### src/rtl/mem_pkg.sv
// Shared encodings for the MEM-stage data-memory access path:
// load/store type codes and the access sequencer state.
package mem_pkg;

    localparam logic [2:0] LT_WORD  = 3'd0;
    localparam logic [2:0] LT_BYTE  = 3'd1;
    localparam logic [2:0] LT_SBYTE = 3'd2;
    localparam logic [2:0] LT_HALF  = 3'd3;
    localparam logic [2:0] LT_SHALF = 3'd4;

    localparam logic [1:0] ST_WORD = 2'd0;
    localparam logic [1:0] ST_BYTE = 2'd1;
    localparam logic [1:0] ST_HALF = 2'd2;

    typedef enum logic [1:0] {
        IDLE = 2'd0,
        BUSY = 2'd1,
        DONE = 2'd2
    } stateT;

endpackage

### src/rtl/load_extract.sv
// Selects the addressed byte/half lane of a read word and zero- or
// sign-extends it according to the load type.
module load_extract
    import mem_pkg::*;
(
    input  logic [31:0] word,
    input  logic [2:0]  loadType,
    input  logic [1:0]  offset,
    output logic [31:0] extWord
);

    logic [7:0]  byteLane;
    logic [15:0] halfLane;

    always_comb begin
        byteLane = word[7:0];
        case (offset)
            2'd0: byteLane = word[7:0];
            2'd1: byteLane = word[15:8];
            2'd2: byteLane = word[23:16];
            2'd3: byteLane = word[31:24];
            default: byteLane = word[7:0];
        endcase
        halfLane = offset[1] ? word[31:16] : word[15:0];
    end

    always_comb begin
        extWord = '0;
        case (loadType)
            LT_WORD:  extWord = word;
            LT_BYTE:  extWord = {24'd0, byteLane};
            LT_SBYTE: extWord = {{24{byteLane[7]}}, byteLane};
            LT_HALF:  extWord = {16'd0, halfLane};
            LT_SHALF: extWord = {{16{halfLane[15]}}, halfLane};
            default:  extWord = '0;
        endcase
    end

endmodule

### src/rtl/dmem_access_ctrl.sv
// MEM-stage data-memory sequencer: one req/ack transaction per load/store,
// pipeline stall while in flight, misalignment and bus-timeout reporting.
module dmem_access_ctrl
    import mem_pkg::*;
#(
    parameter int unsigned TIMEOUT = 255
) (
    input  logic        clk,
    input  logic        reset,
    input  logic        mem_read,
    input  logic        mem_write,
    input  logic [31:0] addr,
    input  logic [31:0] wdata,
    input  logic [2:0]  load_type,
    input  logic [1:0]  store_type,
    output logic        stall,
    output logic        done,
    output logic [31:0] rdata,
    output logic        exc_adel,
    output logic        exc_ades,
    output logic        bus_err,
    output logic        m_req,
    output logic        m_we,
    output logic [31:0] m_addr,
    output logic [3:0]  m_be,
    output logic [31:0] m_wdata,
    input  logic        m_ack,
    input  logic [31:0] m_rdata
);

    localparam logic [7:0] CNT_LIMIT = 8'(TIMEOUT - 1);

    stateT       state, nextState;
    logic [7:0]  waitCnt;
    logic [2:0]  loadTypeQ;
    logic [1:0]  offsetQ;
    logic [31:0] extWord;
    logic        opPresent, isLoad, misaligned, stallRaw;
    logic [3:0]  beNext;
    logic [31:0] wdataNext;

    assign opPresent = mem_read | mem_write;
    assign isLoad    = mem_read;

    load_extract uExtract (
        .word     (m_rdata),
        .loadType (loadTypeQ),
        .offset   (offsetQ),
        .extWord  (extWord)
    );

    // Alignment check and store lane steering; loads always fetch the full word.
    always_comb begin
        misaligned = 1'b0;
        beNext     = 4'b1111;
        wdataNext  = '0;
        if (isLoad) begin
            case (load_type)
                LT_WORD:           misaligned = |addr[1:0];
                LT_HALF, LT_SHALF: misaligned = addr[0];
                default:           misaligned = 1'b0;
            endcase
        end else begin
            case (store_type)
                ST_BYTE: begin
                    beNext    = 4'b0001 << addr[1:0];
                    wdataNext = {4{wdata[7:0]}};
                end
                ST_HALF: begin
                    misaligned = addr[0];
                    beNext     = addr[1] ? 4'b1100 : 4'b0011;
                    wdataNext  = {2{wdata[15:0]}};
                end
                default: begin
                    misaligned = |addr[1:0];
                    wdataNext  = wdata;
                end
            endcase
        end
    end

    always_comb begin
        nextState = state;
        stallRaw  = 1'b0;
        case (state)
            IDLE: begin
                if (opPresent) begin
                    stallRaw  = 1'b1;
                    nextState = misaligned ? DONE : BUSY;
                end
            end
            BUSY: begin
                stallRaw = 1'b1;
                if (m_ack || waitCnt == CNT_LIMIT) begin
                    nextState = DONE;
                end
            end
            DONE:    nextState = IDLE;
            default: nextState = IDLE;
        endcase
    end

    // Gated so the pipeline is released the instant reset is asserted.
    assign stall = stallRaw & reset;

    always_ff @(posedge clk or negedge reset) begin
        if (!reset) begin
            state     <= IDLE;
            waitCnt   <= '0;
            loadTypeQ <= LT_WORD;
            offsetQ   <= '0;
            m_req     <= 1'b0;
            m_we      <= 1'b0;
            m_addr    <= '0;
            m_be      <= '0;
            m_wdata   <= '0;
            done      <= 1'b0;
            rdata     <= '0;
            exc_adel  <= 1'b0;
            exc_ades  <= 1'b0;
            bus_err   <= 1'b0;
        end else begin
            state    <= nextState;
            done     <= 1'b0;
            rdata    <= '0;
            exc_adel <= 1'b0;
            exc_ades <= 1'b0;
            bus_err  <= 1'b0;
            case (state)
                IDLE: begin
                    if (opPresent) begin
                        if (misaligned) begin
                            done     <= 1'b1;
                            exc_adel <= isLoad;
                            exc_ades <= ~isLoad;
                        end else begin
                            m_req     <= 1'b1;
                            m_we      <= ~isLoad;
                            m_addr    <= {addr[31:2], 2'b00};
                            m_be      <= beNext;
                            m_wdata   <= wdataNext;
                            loadTypeQ <= load_type;
                            offsetQ   <= addr[1:0];
                            waitCnt   <= '0;
                        end
                    end
                end
                BUSY: begin
                    if (m_ack) begin
                        m_req <= 1'b0;
                        done  <= 1'b1;
                        rdata <= m_we ? '0 : extWord;
                    end else if (waitCnt == CNT_LIMIT) begin
                        m_req   <= 1'b0;
                        done    <= 1'b1;
                        bus_err <= 1'b1;
                    end else begin
                        waitCnt <= waitCnt + 8'd1;
                    end
                end
                default: ;
            endcase
        end
    end

endmodule

### config.mk
export PLATFORM = asap7
export DESIGN_NAME = dmem_access_ctrl
export DESIGN_NICKNAME = d
export VERILOG_FILES = /design/src/rtl/mem_pkg.sv /design/src/rtl/load_extract.sv /design/src/rtl/dmem_access_ctrl.sv
export SDC_FILE = /design/constraint.sdc
export NUM_CORES = 1
export LEC_CHECK = 0
export ABC_CLOCK_PERIOD_IN_PS = 409
export BUFFER_PORTS_ARGS = -buffer_cell BUFx4_ASAP7_75t_R
export CELL_PAD_IN_SITES_DETAIL_PLACEMENT = 1
export CELL_PAD_IN_SITES_GLOBAL_PLACEMENT = 2
export CORE_ASPECT_RATIO = 0.6
export CORE_MARGIN = 2.5
export CORE_UTILIZATION = 37
export CORNER = BC
export DETAILED_ROUTE_END_ITERATION = 7
export GPL_TIMING_DRIVEN = 1
export PLACE_DENSITY = 0.88
export SLEW_MARGIN = 0
export SYNTH_ARGS = -nofsm -noshare
export SYNTH_HDL_FRONTEND = slang
export SYNTH_HIERARCHICAL = 1
export SYNTH_MINIMUM_KEEP_SIZE = 0
export SYNTH_SLANG_ARGS = --single-unit
### constraint.sdc
# times in ps, capacitances in fF
create_clock -name clk -period 409 [get_ports clk]
set_clock_uncertainty 5 [all_clocks]
set_input_delay 81.8 -clock clk [delete_from_list [all_inputs] [get_ports clk]]
set_output_delay 81.8 -clock clk [all_outputs]
set_load 3 [all_outputs]
==> results.py, run 1 <==
metrics = {
    "clock_network": {
        "cts_inserted_buffers": 17,
        "cts_resized": 0,
        "cts_tree": "done",
        "cts_setup_buffers": 0,
        "root_buffer": "BUFx4",
        "clk_latency_ps": 63,
        "h-tree-depth": 4,
        "postCtsHoldBufs": 0,
        "cts_sinks": 119,
        "clk_path_buf_depth": 2,
        "clk_pin_slew_ps": 12,
    },
    "sta": {
        "fmax_mhz": 3460,
        "post-route-period-util": 0.707,
        "final_hold_viol_count": 0,
        "fin_crit_ps": 289,
        "slew_viol_final": 0,
        "relSlewSlack": 0.311,
        "setup_viol": 0,
        "rsz0062_at_grt": "false",
        "worst_pin_slew_ps": 220,
        "tns_ps": 0,
    },
    "routing": {
        "wl_per_cell_um": 2.70,
        "drt_iter0_markers": 219,
        "via_per_inst": 7.14,
        "drtAntennaViolNets": 0,
        "via_count": 7940,
        "drt-pass1-iter-count": 3,
        "post-route-drc-count": 0,
        "routed_wl_mm": 3.00,
    },
    "placed_design": {
        "routabilityCongestion": 0.560,
        "portBuffers": 210,
        "dpl.hpwl_mm": 2.33,
    },
    "critical_path": {
        "crit_type": "register to primary output",
        "path_max_fanout": 11,
        "reg2reg_slack_ps": 157,
        "endpoint_kind": "primary output",
        "required_ps": 322,
        "worstReg2RegStart": "state[1]",
        "endpoint": "stall",
        "rr_endpoint": "m_addr[31]",
        "arrival_ps": 202,
        "startpoint": "state[0]",
        "start_kind": "register",
        "r2r_cells": 6,
    },
    "global_routing": {
        "grt_max_degree": 120,
        "overflow": 0,
        "grt_pass1_wl_mm": 4.37,
        "grt_pass1_vias": 7218,
        "grt_usage": 0.0789,
    },
    "floorplanning": {
        "io_pins": 213,
        "initial_core_util": 0.384,
        "dieArea_um2": 455,
        "num_rows": 45,
        "chipHeight_um": 17.6,
        "die_w_um": 25.9,
        "design.core.area_um2": 253,
    },
    "yosys": {
        "ys.flop_type": "DFFASRHQNx1",
        "avgSynthCellArea_um2": 0.138,
        "synth_seq_cells": 119,
        "ys_types": 42,
        "synth_warnings": 33,
        "synthCells": 703,
        "synthesis.area_um2": 97.2,
        "seq_area_frac_synth": 0.464,
        "ys_async_sr_fraction": 1.00,
    },
    "cells_and_area": {
        "seqCellArea_um2": 45.1,
        "n_fill_cell": 1719,
        "utilization": 0.506,
        "layout.nets": 1115,
        "final_common_cell": "BUFx4",
        "layout-drive-gt1-share": 0.402,
        "final_cell_mix": "211 x BUFx4, 142 x INVx1, 119 x DFFASRHQNx1, 119 x TIEHIx1, 67 x AO21x1",
        "multiInputGateArea_um2": 41.1,
        "area_growth_pct": 31.9,
        "antenna_cells": 0,
    },
    "run_status": {
        "status": "finished, final reports clean",
    },
    "pwr": {
        "powerDensity_nw_per_um2": 18700,
        "vdd_drop_max_v": 0.00572,
        "leakagePower_nw": 64.6,
    },
    "min_path": {
        "min_path_type": "register to register",
    },
    "flow_run": {
        "cap_viol_max_count": 0,
    },
}
final cells by class:
type                       instances  share of cell area
sequential                       119               0.352
multi-input combinational        384               0.321
timing repair buffer             221               0.175
inverter                         145              0.0506
tie                              121              0.0413
clock buffer                      22              0.0332
tap                               90              0.0205
clock inverter                    10             0.00637
report_power, final:
group / leakage, nW / switching (W) / internal, W
clock network: 4.60 / 0.000199 / 0.000302
registers: 12.9 / 0.0000860 / 0.000586
logic: 47.0 / 0.000632 / 0.000595
cells in the mapped netlist, types with 3 or more instances:
master,n,share of area
DFFASRHQNx1,119,0.46
AO221x1,6,0.0090
BUFx3,8,0.0072
OAI21x1,12,0.014
BUFx2,38,0.029
OR4x1,13,0.014
AO221x2,20,0.033
OR2x2,7,0.0063
AND2x2,57,0.051
AO21x1,67,0.060
BUFx4f,3,0.0036
AO222x2,7,0.013
AND4x1,35,0.037
OR5x1,5,0.0060
OAI22x1,24,0.036
INVx1,142,0.064
OA211x2,10,0.012
OA21x2,41,0.043
BUFx6f,3,0.0045
NAND2x1,31,0.028
AOI22x1,4,0.0060
AND3x1,8,0.0072
OA33x2,3,0.0045
OR3x1,16,0.014
flip-flops by register name, indices dropped and copies added, names as in the netlist:
signal / count
m_addr: 30
rdata: 32
m_req: 1
m_be: 4
exc_ades: 1
state: 2
done: 1
m_wdata: 32
bus_err: 1
waitCnt: 8
exc_adel: 1
offsetQ: 2
loadTypeQ: 3
m_we: 1
how the worst min path moves through the flow:
| stage | from | slack, ps | endpoint | depth (start not counted) |
|---|---|---|---|---|
| 2_1_floorplan | m_wdata[16] | 32 | m_wdata[16] | 1 |
| 6_report | m_wdata[26] | 34 | m_wdata[26] | 1 |
| 4_1_cts | m_ack | 31 | bus_err | 3 |
| 5_1_grt | m_ack | 32 | bus_err | 3 |
| 3_3_place_gp | m_wdata[29] | 33 | m_wdata[29] | 1 |
| 3_5_place_dp | m_wdata[30] | 33 | m_wdata[30] | 1 |
per-stage QoR:
step                      hold slack, ps  std cells  area (um^2)  setup slack [ps]  total power [W]
after floorplan                     31.9        822          102               136          0.00155
after global placement              33.2       1080          123               100          0.00191
after detailed placement            33.4       1080          123              98.3          0.00192
after CTS                           31.3       1112          128               117          0.00242
after global routing                32.3       1112          128               111          0.00249
final                               33.6       1112          128               120          0.00240
cell families after synthesis:
kind of cell,Yosys count,synth area share
compound gates,204,0.247
simple gates,177,0.171
buf+inv,198,0.112
other cells,2,0.000900
flops,119,0.464
fa+ha+maj,1,0.00135
xor+xnor,2,0.00330
critical path: stages, from the launching register on:
cell and delay (ps):
DFFASRHQNx1 43, INVx1 16, AND2x2 35, OA21x2 24, BUFx4 19
layer usage:
metal	wire, um	vias to the layer above	global-route usage	share of wire
M1	-	2885	-	-
M2	1130	4319	0.173	0.38
M3	1160	559	0.123	0.38
M4	455	173	0.0581	0.15
M5	260	4	0.0404	0.087
M6	0	0	0	0
M7	0	-	0	0
(Power assumes the default switching activity.)
==> run 2, diff against run 1 <==
Settings changed: ABC_CLOCK_PERIOD_IN_PS 409 to 240, CORE_UTILIZATION 37 to 31, PLACE_DENSITY 0.88 to 0.78.
Clock period 409 ps to 240 ps, I/O delays scaled along.
==> results.py, run 2 (synthesized netlist as in run 1, its figures left out) <==
metrics = {
    "run_status": {
        "status": "finished, final reports clean",
    },
    "global_routing": {
        "grt_usage": 0.0730,
        "grt_pass1_wl_mm": 4.59,
        "overflow": 0,
        "grt_pass1_vias": 7459,
        "grt_max_degree": 66,
    },
    "placed_design": {
        "placed_area_um2": 125,
        "portBuffers": 210,
        "place_ws_ps": 12.2,
        "routabilityCongestion": 0.543,
        "place_inst": 1107,
        "dpl.hpwl_mm": 2.47,
    },
    "clock_network": {
        "root_buffer": "BUFx8",
        "cts_sinks": 119,
        "h-tree-depth": 4,
        "postCtsHoldBufs": 0,
        "clk_pin_slew_ps": 10,
        "cts_inserted_buffers": 17,
        "cts_tree": "done",
        "clk_latency_ps": 59,
        "clk_path_buf_depth": 2,
    },
    "sta": {
        "relSlewSlack": 0.475,
        "tns_ps": 0,
        "post-route-period-util": 0.970,
        "setup_ws_ps": 7.09,
        "worst_pin_slew_ps": 168,
        "rsz0062_at_grt": "true",
        "setup_viol": 0,
        "fin_crit_ps": 233,
        "final_hold_viol_count": 0,
        "holdWs_ps": 8.26,
        "slew_viol_final": 0,
        "fmax_mhz": 4290,
    },
    "cells_and_area": {
        "n_fill_cell": 1948,
        "largestRegisters": "m_wdata x32, rdata x32, m_addr x30",
        "finalInstanceArea_um2": 132,
        "stdcell_count": 1142,
        "area_growth_pct": 36.3,
        "final_common_cell": "BUFx4",
        "final_cell_mix": "210 x BUFx4, 140 x INVx1, 119 x DFFASRHQNx1, 119 x TIEHIx1, 67 x AO21x1",
        "antenna_cells": 0,
        "seqCellArea_um2": 45.1,
        "layout-drive-gt1-share": 0.416,
        "layout.nets": 1135,
        "multiInputGateArea_um2": 41.2,
    },
    "routing": {
        "drt-pass1-iter-count": 4,
        "via_count": 8065,
        "via_per_inst": 7.06,
        "drt_iter0_markers": 257,
        "post-route-drc-count": 0,
        "wl_per_cell_um": 2.75,
        "drtAntennaViolNets": 0,
        "routed_wl_mm": 3.14,
    },
    "floorplanning": {
        "num_rows": 50,
        "chipHeight_um": 18.7,
        "design.core.area_um2": 308,
        "dieArea_um2": 521,
        "initial_core_util": 0.316,
        "io_pins": 213,
        "die_w_um": 27.9,
    },
    "critical_path": {
        "path_max_fanout": 11,
        "required_ps": 187,
        "start_kind": "register",
        "arrival_ps": 180,
        "endpoint_kind": "primary output",
        "crit_type": "register to primary output",
        "reg2reg_slack_ps": 18,
    },
    "pwr": {
        "vdd_drop_max_v": 0.00723,
        "leakagePower_nw": 69.0,
        "powerDensity_nw_per_um2": 33400,
    },
    "flow_run": {
        "cap_viol_max_count": 0,
    },
    "min_path": {
        "min_path_type": "primary input to register",
    },
}
[run 2: worst paths after layout]
kind	endpoint	start	cells after the start
setup / recovery	stall	state[0]	4
hold / removal	bus_err	m_ack	3
setup reg to reg	waitCnt[1]	waitCnt[4]	5
hold reg to reg	m_wdata[23]	m_wdata[23]	1
max in group asynchronous	rdata[8]	reset	2
min in group asynchronous	waitCnt[6]	reset	2
[run 2: worst max-delay path: stages (launching register included)]
cell         delay [ps]
DFFASRHQNx1          45
INVx2                13
AND2x4               23
OA21x2               20
BUFx4                19
[run 2: routing by layer]
metal / up-vias / global-route usage / wire, um / part of all wire
M7: - / 0 / 0 / 0
M6: 0 / 0 / 0 / 0
M5: 0 / 0.0426 / 308 / 0.098
M4: 163 / 0.0488 / 427 / 0.14
M3: 501 / 0.114 / 1200 / 0.38
M2: 4476 / 0.161 / 1210 / 0.38
M1: 2925 / - / - / -
[run 2: what timing repair did]
| item | in CTS | in global routing |
|---|---|---|
| setup endpoints to repair | 1 | 9 |
| gates cloned | 0 | 0 |
| pin swaps | 1 | 0 |
| setup buffers | 3 | 0 |
| resized for setup | 1 | 2 |
[run 2: final cells by class]
type	count	share of cell area
clock buffers	19	0.0432
clock inverters	13	0.00859
inverters	145	0.0492
multi-input cells	384	0.311
flip-flops and latches	119	0.341
well taps	100	0.0220
tie cells	121	0.0400
repair buffers	241	0.185
[run 2: through the flow]
step                total power, W  utilization
floorplan                  0.00263            -
global route               0.00459        0.431
global placement           0.00331        0.407
CTS                        0.00447        0.430
detailed placement         0.00332        0.407
finish                     0.00443        0.431
[run 2: report_power, final]
part / leakage (nW) / switching, W / internal [W]
clock network: 6.60 / 0.000409 / 0.000713
registers: 12.9 / 0.000138 / 0.00100
logic: 49.5 / 0.00110 / 0.00106
==> run 3, diff against run 2 <==
Settings changed: BUFFER_PORTS_ARGS -buffer_cell BUFx4_ASAP7_75t_R to not set, CORE_UTILIZATION 31 to 37, DONT_BUFFER_PORTS set to 1, PLACE_DENSITY 0.78 to 0.79, SETUP_SLACK_MARGIN set to 20.0.
==> results.py, run 3 (synthesized netlist as in run 1, its figures left out) <==
metrics = {
    "clock_network": {
        "clk_pin_slew_ps": 10,
        "root_buffer": "BUFx4",
        "clk_latency_ps": 61,
        "clk_path_buf_depth": 2,
        "cts_sinks": 119,
        "cts_tree": "done",
        "h-tree-depth": 4,
        "cts_inserted_buffers": 17,
    },
    "sta": {
        "slew_viol_final": 0,
        "worst_pin_slew_ps": 241,
        "fmax_mhz": 4360,
        "setup_viol": 0,
        "rsz0062_at_grt": "true",
        "holdWs_ps": 2.98,
        "relSlewSlack": 0.248,
        "tns_ps": 0,
        "post-route-period-util": 0.957,
        "fin_crit_ps": 230,
        "final_hold_viol_count": 0,
    },
    "placed_design": {
        "portBuffers": 0,
        "placed_area_um2": 102,
        "dpl.hpwl_mm": 2.25,
        "routabilityCongestion": 0.567,
        "place_inst": 875,
    },
    "cells_and_area": {
        "largestRegisters": "m_wdata x32, rdata x32, m_addr x30",
        "multiInputGateArea_um2": 41.2,
        "final_cell_mix": "141 x INVx1, 119 x DFFASRHQNx1, 119 x TIEHIx1",
        "antenna_cells": 0,
        "stdcell_count": 1024,
        "area_growth_pct": 19.9,
        "finalInstanceArea_um2": 117,
        "layout-drive-gt1-share": 0.348,
        "n_fill_cell": 1663,
        "seqCellArea_um2": 45.1,
        "layout.nets": 1029,
        "final_common_cell": "INVx1",
    },
    "pwr": {
        "vdd_drop_max_v": 0.00669,
        "total_power_w": 0.00380,
        "sw_frac_of_total": 0.398,
        "clockPowerShare": 0.229,
        "powerDensity_nw_per_um2": 32600,
        "p_switching_w": 0.00151,
        "seqPwrFrac": 0.301,
        "combPwrFrac": 0.470,
        "leakagePower_nw": 54.7,
        "p_int_w": 0.00229,
    },
    "critical_path": {
        "crit_top_cell": "OA21x2",
        "cp_slowest_stage_delay_ps": 42,
        "arrival_ps": 177,
        "worstReg2RegStart": "waitCnt[0]",
        "crit_buf_inv": 1,
        "endpoint_kind": "primary output",
        "worstPathCellList": "AND2x2 > OA21x2 > BUFx12f > OA21x2",
        "crit_type": "register to primary output",
        "path_delay_family": "flip-flops",
        "required_ps": 187,
        "crit_slowest_cell": "DFFASRHQNx1",
        "startpoint": "state[1]",
        "path_max_fanout": 2,
        "start_kind": "register",
    },
    "floorplanning": {
        "io_pins": 213,
        "dieArea_um2": 455,
        "chipHeight_um": 17.6,
        "num_rows": 45,
        "design.core.area_um2": 253,
        "die_w_um": 25.9,
        "initial_core_util": 0.384,
    },
    "routing": {
        "drt_iter0_markers": 219,
        "drt-pass1-iter-count": 4,
        "wl_m4_um": 441,
        "routed_wl_mm": 3.15,
        "wl_m3_mm": 1.38,
        "via_count": 7853,
        "via_per_inst": 7.67,
        "wl_per_cell_um": 3.08,
        "drtAntennaViolNets": 0,
        "m2_length_mm": 1.06,
        "post-route-drc-count": 0,
    },
    "global_routing": {
        "grt_pass1_wl_mm": 4.55,
        "grt_usage": 0.0817,
        "overflow": 0,
        "grt_max_degree": 120,
        "grt_pass1_vias": 7372,
    },
    "flow_run": {
        "cap_viol_max_count": 0,
    },
    "min_path": {
        "min_path_type": "primary input to register",
        "min_from": "addr[2]",
    },
    "run_status": {
        "status": "finished, final reports clean",
    },
}
==> run 3: changes by cell type in the layout (fill, tap and decap cells not counted), moves of 4 or more <==
cell	previous run	this run
BUFx16f	16	0
BUFx10	0	16
BUFx4	210	2
BUFx6f	7	2
BUFx3	24	20
BUFx2	0	111
==> run 3: routing by layer <==
metal	vias up	share of wire	global-route usage
M3	677	0.44	0.150
M1	2711	-	-
M6	0	0	0
M5	0	0.087	0.0410
M4	185	0.14	0.0509
M2	4280	0.34	0.162
M7	-	0	0
==> run 3: timing repair <==
item	4_1_cts	5_1_grt
hold endpoints to repair	211	12
pin swaps	1	0
setup endpoints to repair	3	31
setup buffers	6	2
hold buffers	101	9
gates cloned	1	0
==> run 3: path summary, 6_finish.rpt <==
check                           cells after the start  slack (ps)     endpoint
worst min register to register                      1          33  m_wdata[20]
worst max register to register                      5          24   waitCnt[7]
worst max-delay path                                4          10        stall
min in group asynchronous                           3           3     rdata[1]
max in group asynchronous                           3         141  m_wdata[27]
worst min-delay path                                2           3    m_addr[2]
==> run 3: final cells by class <==
class,instances,area share
repair buffers,135,0.0913
tie cells,121,0.0454
clock buffers,25,0.0407
well taps,90,0.0225
flip-flops and latches,119,0.387
clock inverters,5,0.00363
inverters,145,0.0558
multi-input cells,384,0.354
==> run 3: power by group through the flow <==
stage	clock network [W]	registers [W]	logic (W)
after floorplan	0	0.00114	0.00150
after global placement	0	0.00116	0.00162
after detailed placement	0	0.00116	0.00164
after CTS	0.000883	0.00114	0.00177
after global routing	0.000910	0.00116	0.00187
final	0.000870	0.00114	0.00179
==> run 3: stage by stage <==
| stage | setup WS (ps) | util |
|---|---|---|
| finish | 10.4 | 0.460 |
| global route | 3.35 | 0.460 |
| CTS | 7.61 | 0.457 |
| detailed placement | 21.4 | 0.404 |
| global placement | 27.2 | 0.404 |
| floorplan | 20.1 | - |
